===== config.mk =====
export PLATFORM = asap7
export DESIGN_NAME = aes_key_sched_ctrl
export DESIGN_NICKNAME = d
export VERILOG_FILES = /design/src/rtl/aes_key_sched_ctrl.sv
export SDC_FILE = /design/constraint.sdc
export NUM_CORES = 2
export LEC_CHECK = 0
export BUFFER_PORTS_ARGS = -buffer_cell BUFx2_ASAP7_75t_R
export CORE_MARGIN = 1
export CORE_UTILIZATION = 42
export CORNER = TC
export CTS_CLUSTER_SIZE = 16
export DETAILED_ROUTE_END_ITERATION = 10
export SLEW_MARGIN = 20
export SYNTH_ARGS = -nofsm -noshare
export SYNTH_HDL_FRONTEND = slang
export SYNTH_SLANG_ARGS = --single-unit

===== constraint.sdc =====
# times in ps, capacitances in fF
create_clock -name clk -period 1180 [get_ports clk]
set_input_delay 118 -clock clk [delete_from_list [all_inputs] [get_ports clk]]
set_output_delay 118 -clock clk [all_outputs]
set_load 5 [all_outputs]

===== src/rtl/aes_key_sched_ctrl.sv =====
// Iterative AES-128 key-schedule controller: one round key per clock through a
// single shared g-function, results kept in an indexed round-key store.
//
// state  | meaning
// IDLE   | no key since reset; waiting for key_valid
// EXPAND | producing rk[cnt] each clock; new keys are refused
// DONE   | all round keys valid; a new key restarts the expansion

module aes_key_sched_ctrl #(
  parameter int NR    = 10,
  parameter int IDX_W = 4
) (
  input  logic             clk,
  input  logic             rst,
  input  logic [127:0]     key_in,
  input  logic             key_valid,
  output logic             key_ready,
  output logic             busy,
  output logic             ks_ready,
  output logic             done,
  input  logic             rd_en,
  input  logic [IDX_W-1:0] rd_idx,
  output logic             rd_valid,
  output logic             rd_err,
  output logic [127:0]     rd_data
);

  if (NR != 10) begin : g_bad_nr
    $error("aes_key_sched_ctrl: only NR=10 (AES-128) is supported");
  end
  if ((2 ** IDX_W) <= NR) begin : g_bad_idx_w
    $error("aes_key_sched_ctrl: IDX_W too narrow to index NR+1 round keys");
  end

  typedef enum logic [1:0] {IDLE, EXPAND, DONE} state_t;

  localparam logic [IDX_W-1:0] LAST_IDX = IDX_W'(NR);
  localparam logic [IDX_W-1:0] IDX_ONE  = IDX_W'(1);

  // AES S-box, byte 0x00 in the top byte of the constant
  localparam logic [2047:0] SBOX = {
    256'h637c777bf26b6fc53001672bfed7ab76ca82c97dfa5947f0add4a2af9ca472c0,
    256'hb7fd9326363ff7cc34a5e5f171d8311504c723c31896059a071280e2eb27b275,
    256'h09832c1a1b6e5aa0523bd6b329e32f8453d100ed20fcb15b6acbbe394a4c58cf,
    256'hd0efaafb434d338545f9027f503c9fa851a3408f929d38f5bcb6da2110fff3d2,
    256'hcd0c13ec5f974417c4a77e3d645d197360814fdc222a908846eeb814de5e0bdb,
    256'he0323a0a4906245cc2d3ac629195e479e7c8376d8dd54ea96c56f4ea657aae08,
    256'hba78252e1ca6b4c6e8dd741f4bbd8b8a703eb5664803f60e613557b986c11d9e,
    256'he1f8981169d98e949b1e87e9ce5528df8ca1890dbfe6426841992d0fb054bb16
  };

  function automatic logic [7:0] sbox(input logic [7:0] a);
    logic [10:0] pos;
    pos = {~a, 3'b000};
    return SBOX[pos +: 8];
  endfunction

  state_t           state, state_nxt;
  logic             accept, expand_last;
  logic [IDX_W-1:0] cnt;
  logic [7:0]       rcon, rcon_nxt;
  logic [127:0]     prev_rk, next_rk;
  logic [127:0]     rk [0:NR];
  logic [NR:0]      rk_vld;
  logic [31:0]      rot, sub, g;
  logic [31:0]      w0, w1, w2, w3;
  logic             idx_in_range, rd_hit;
  logic [IDX_W-1:0] rd_sel;

  // State register
  always_ff @(posedge clk) begin
    if (rst) state <= IDLE;
    else     state <= state_nxt;
  end

  // Next-state, handshake and status decode
  always_comb begin
    state_nxt   = state;
    key_ready   = 1'b0;
    busy        = 1'b0;
    ks_ready    = 1'b0;
    accept      = 1'b0;
    expand_last = 1'b0;
    case (state)
      IDLE: begin
        key_ready = 1'b1;
        accept    = key_valid;
        if (key_valid) state_nxt = EXPAND;
      end
      EXPAND: begin
        busy        = 1'b1;
        expand_last = (cnt == LAST_IDX);
        if (expand_last) state_nxt = DONE;
      end
      DONE: begin
        key_ready = 1'b1;
        ks_ready  = 1'b1;
        accept    = key_valid;
        if (key_valid) state_nxt = EXPAND;
      end
      default: state_nxt = IDLE;
    endcase
  end

  // prev_rk mirrors rk[cnt-1] so the g-path never reads the store array
  assign rot = {prev_rk[23:0], prev_rk[31:24]};
  for (genvar i = 0; i < 4; i++) begin : g_sbox
    assign sub[8*i +: 8] = sbox(rot[8*i +: 8]);
  end
  assign g        = sub ^ {rcon, 24'h0};
  assign w0       = prev_rk[127:96] ^ g;
  assign w1       = w0 ^ prev_rk[95:64];
  assign w2       = w1 ^ prev_rk[63:32];
  assign w3       = w2 ^ prev_rk[31:0];
  assign next_rk  = {w0, w1, w2, w3};
  assign rcon_nxt = {rcon[6:0], 1'b0} ^ (rcon[7] ? 8'h1b : 8'h00);

  // Round-key store contents (validity is tracked separately)
  always_ff @(posedge clk) begin
    if (accept)    rk[0]   <= key_in;
    else if (busy) rk[cnt] <= next_rk;
  end

  // Expansion counter, round constant, validity flags and done pulse
  always_ff @(posedge clk) begin
    if (rst) begin
      cnt     <= '0;
      rcon    <= 8'h01;
      prev_rk <= '0;
      rk_vld  <= '0;
      done    <= 1'b0;
    end else begin
      done <= expand_last;
      if (accept) begin
        cnt     <= IDX_ONE;
        rcon    <= 8'h01;
        prev_rk <= key_in;
        rk_vld  <= {{NR{1'b0}}, 1'b1};
      end else if (busy) begin
        prev_rk     <= next_rk;
        rk_vld[cnt] <= 1'b1;
        rcon        <= rcon_nxt;
        if (!expand_last) cnt <= cnt + IDX_ONE;
      end
    end
  end

  // Reads see the store as it was before this edge's write or rekey
  assign idx_in_range = (rd_idx <= LAST_IDX);
  assign rd_sel       = idx_in_range ? rd_idx : '0;
  assign rd_hit       = idx_in_range && rk_vld[rd_sel];

  // Registered read port; rd_data keeps its last value on an error
  always_ff @(posedge clk) begin
    if (rst) begin
      rd_valid <= 1'b0;
      rd_err   <= 1'b0;
      rd_data  <= '0;
    end else begin
      rd_valid <= rd_en & rd_hit;
      rd_err   <= rd_en & ~rd_hit;
      if (rd_en && rd_hit) rd_data <= rk[rd_sel];
    end
  end

endmodule


==> summary.txt <==
Run status
  – Status: complete, but fails checks
  – Failing checks: slew limit

Logic synthesis
  – Yosys reg bits: 1,692
  – Synth Net Count: 11,200
  – Yosys top cell by area: DFFHQNx1
  – Post-synthesis compound-gate area fraction: 0.343
  – Largest cells by area after synthesis: DFFHQNx1, OA21x2, AO21x1
  – Adder-Cell Fraction of Synth Area: 0.000374
  – Synth Cell Area: 0.00140 mm^2
  – Most used DFF post-synth: DFFHQNx1
  – Fraction of registers with async set/reset: 0
  – Sequential share of the synthesized area: 0.351
  – Post-synth top cells: DFFHQNx1, AO21x1, OA21x2
  – Largest family of logic cells by synthesized area: compound AO/OA/AOI/OAI gates
  – Post-synth top area share: 0.351
  – Xor/xnor cell area share of the yosys netlist: 0.0252
  – Most common cell in the netlist: DFFHQNx1
  – Synthesized area per cell: 0.127 um^2
  – Cell count after synthesis: 11,100
  – Synthesis warning total: 1
  – Simple-Gate Fraction of Synth Area: 0.197
  – Post-synth cell types: 57

Hold path
  – Worst hold path type: in -> reg

Global routing
  – GRT overflow: 0
  – First-pass GRT wire length: 65,900 um
  – Pin count of the biggest net entering global routing: 165
  – GR Util All Layers: 0.154
  – Vias in the first global route: 93,300

Critical path
  – Worst path most repeated cell: OA211x2
  – CP Cell Sequence: BUFx3 > INVx2 > AND2x2 > OAI21x1 > OA211x2 > OA211x2 > OR3x1 > AO21x1 > NAND2x1 > XNOR2x2 > OA31x2
  – CP max-delay cell: INVx2
  – Required @ worst endpoint: 1273 ps
  – Delay-heaviest family, CP: buffers and inverters
  – Crit path launch type: flop
  – Crit Path Category: reg -> reg
  – Worst path max stage delay: 146 ps
  – CP arrival: 836 ps
  – CP max FO: 66
  – CP Capture Type: flop
  – Worst path buffer plus inverter count: 2

Power
  – Power Dens Cells: 4500 mW/mm^2
  – Final Power: 6.42 mW
  – Pleak: 1350 nW
  – Worst vdd ir: 0.00239 V

Clock tree
  – Worst-path clk slew: 16 ps
  – Post-CTS Setup Inserts: 0
  – Clk sinks: 1,692
  – Clock Latency Late Sink: 116 ps
  – Clk Tree Root Cell: BUFx16f
  – CTS tree: done
  – Maximum clock insertion buffer count: 3
  – H-tree lvl count: 3
  – TritonCTS buffer count: 115

Timing
  – Worst Setup Slack, final: 436 ps
  – Worst-margin pin slew: 325 ps
  – Final hold slack: 34.6 ps
  – Achievable frequency: 1340 MHz
  – Final number of hold-violating endpoints: 0
  – Relative slew slack: -0.0142
  – Final period utilization: 0.630
  – RSZ-0062 raised after global routing: false
  – Shortest period the worst path allows: 744 ps
  – Final setup fails: 0
  – Worst clock skew: 18.6 ps
  – Total Negative Setup Slacks: 0 ps
  – Final Max Tran Viols: 8

Place
  – Hpwl dp: 29,400 um
  – GPL Wtd Cong: 0.620
  – Place WS: 405 ps
  – PortBufs: 269
  – Placed Instances: 10,900
  – Post-DP Area: 0.00136 mm^2

Drt
  – Vias: 112,000
  – Drt wl/cell: 4.35 um
  – Final antenna-violating net count: 0
  – Via density: 10.1
  – Drt total wl: 48,000 um
  – First-iteration detailed-routing DRC count: 3,162
  – DRC viols: 0
  – DR pass1 iterations: 6

Floorplanning
  – I/O pins: 270
  – Die Wd: 59.8 um
  – Core area: 0.00332 mm^2
  – Die Y: 59.8 um
  – Number of cell rows: 213
  – Initial core utilization: 0.423
  – Die area: 0.00358 mm^2

Final layout
  – Ant diodes: 0
  – Final Non-Filler Cells: 11,000
  – Area growth from synthesis to layout: 1.57%
  – Post-Layout Inst Area: 0.00143 mm^2
  – Final net count: 10,500
  – Final core utilization: 0.429
  – Share of post-route cells with drive strength above 1: 0.301

Run
  – Max Cap Violations: 0
-- timing repair --
item | in CTS | in global routing
hold buffers | 1 | 0
setup endpoints to repair | 0 | 0
endpoints found under the hold margin | 1 | 0
resized for setup | 0 | 0
-- worst register-to-register path, stage delays in order, from the launching register on --
cell and delay (ps):
DFFHQNx2 57, BUFx3 59, INVx2 183, AND2x2 78, OAI21x1 12, OA211x2 40
OA211x2 32, OR3x1 48, AO21x1 44, NAND2x1 68, XNOR2x2 66, OA31x2 35
-- worst paths after layout --
| kind | start | end | slack [ps] | depth (start not counted) |
|---|---|---|---|---|
| setup reg to reg | prev_rk[3] | rk[10][13] | 436 | 11 |
| hold reg to reg | rk[10][18] | rk[10][18] | 53 | 1 |
| hold / removal | rst | rd_data[85] | 35 | 2 |
| setup / recovery | prev_rk[3] | rk[10][13] | 436 | 11 |
-- layer usage --
layer  wire, um  vias up  GRT usage
M7           43        -   0.000925
M6           25        8   0.000344
M5         1390       20     0.0282
M4         7690      831     0.0728
M3        22100    10200      0.301
M2        16800    62800      0.351
M1            -    37900          -
-- registers in the layout, indices dropped and copies added (netlist names) --
signal and cells:
rcon 8, cnt 4, rd_data 128, prev_rk 128, state 2, done 1
rk 1408, rd_valid 1, rk_vld 11, rd_err 1
-- final cells by class --
| type | instances | area, um^2 |
|---|---|---|
| multi-input combinational | 7732 | 796 |
| sequential | 1692 | 494 |
| inverter | 398 | 17.9 |
| clock buffer | 144 | 53.2 |
| clock inverter | 5 | 1.20 |
| tap | 641 | 18.7 |
| fill | 15800 | 1900 |
| timing repair buffer | 435 | 46.4 |
-- cells in the final DEF, fill, tap and decap left out, types with 42 or more instances in the layout --
cell type  count
OR2x2        205
NAND2x1     1104
BUFx2        293
AND2x2       306
AND3x1       562
OA21x2      1358
BUFx24       133
AND4x1        57
OR3x1        214
DFFHQNx1    1667
OR4x1         59
OAI21x1       85
OA211x2      300
INVx1        374
AO32x1       481
AOI211x1     157
NOR2x1       469
BUFx6f        42
AO21x1      1454
AO221x1      226
AOI21x1      143
XNOR2x2      149
BUFx3         82
-- kinds of logic after synthesis --
kind of cell / Yosys count
simple gates: 3082
compound gates: 4429
buf+inv: 1639
flops: 1692
xor+xnor: 217
fa+ha+maj: 4
-- power breakdown --
| part | total (mW) | leakage [nW] | internal [mW] | switching (mW) |
|---|---|---|---|---|
| logic | 2.47 | 890 | 1.11 | 1.36 |
| clock network | 1.64 | 86.9 | 1.01 | 0.630 |
| registers | 2.31 | 372 | 2.09 | 0.216 |
Power figures use the tool's default switching activity.
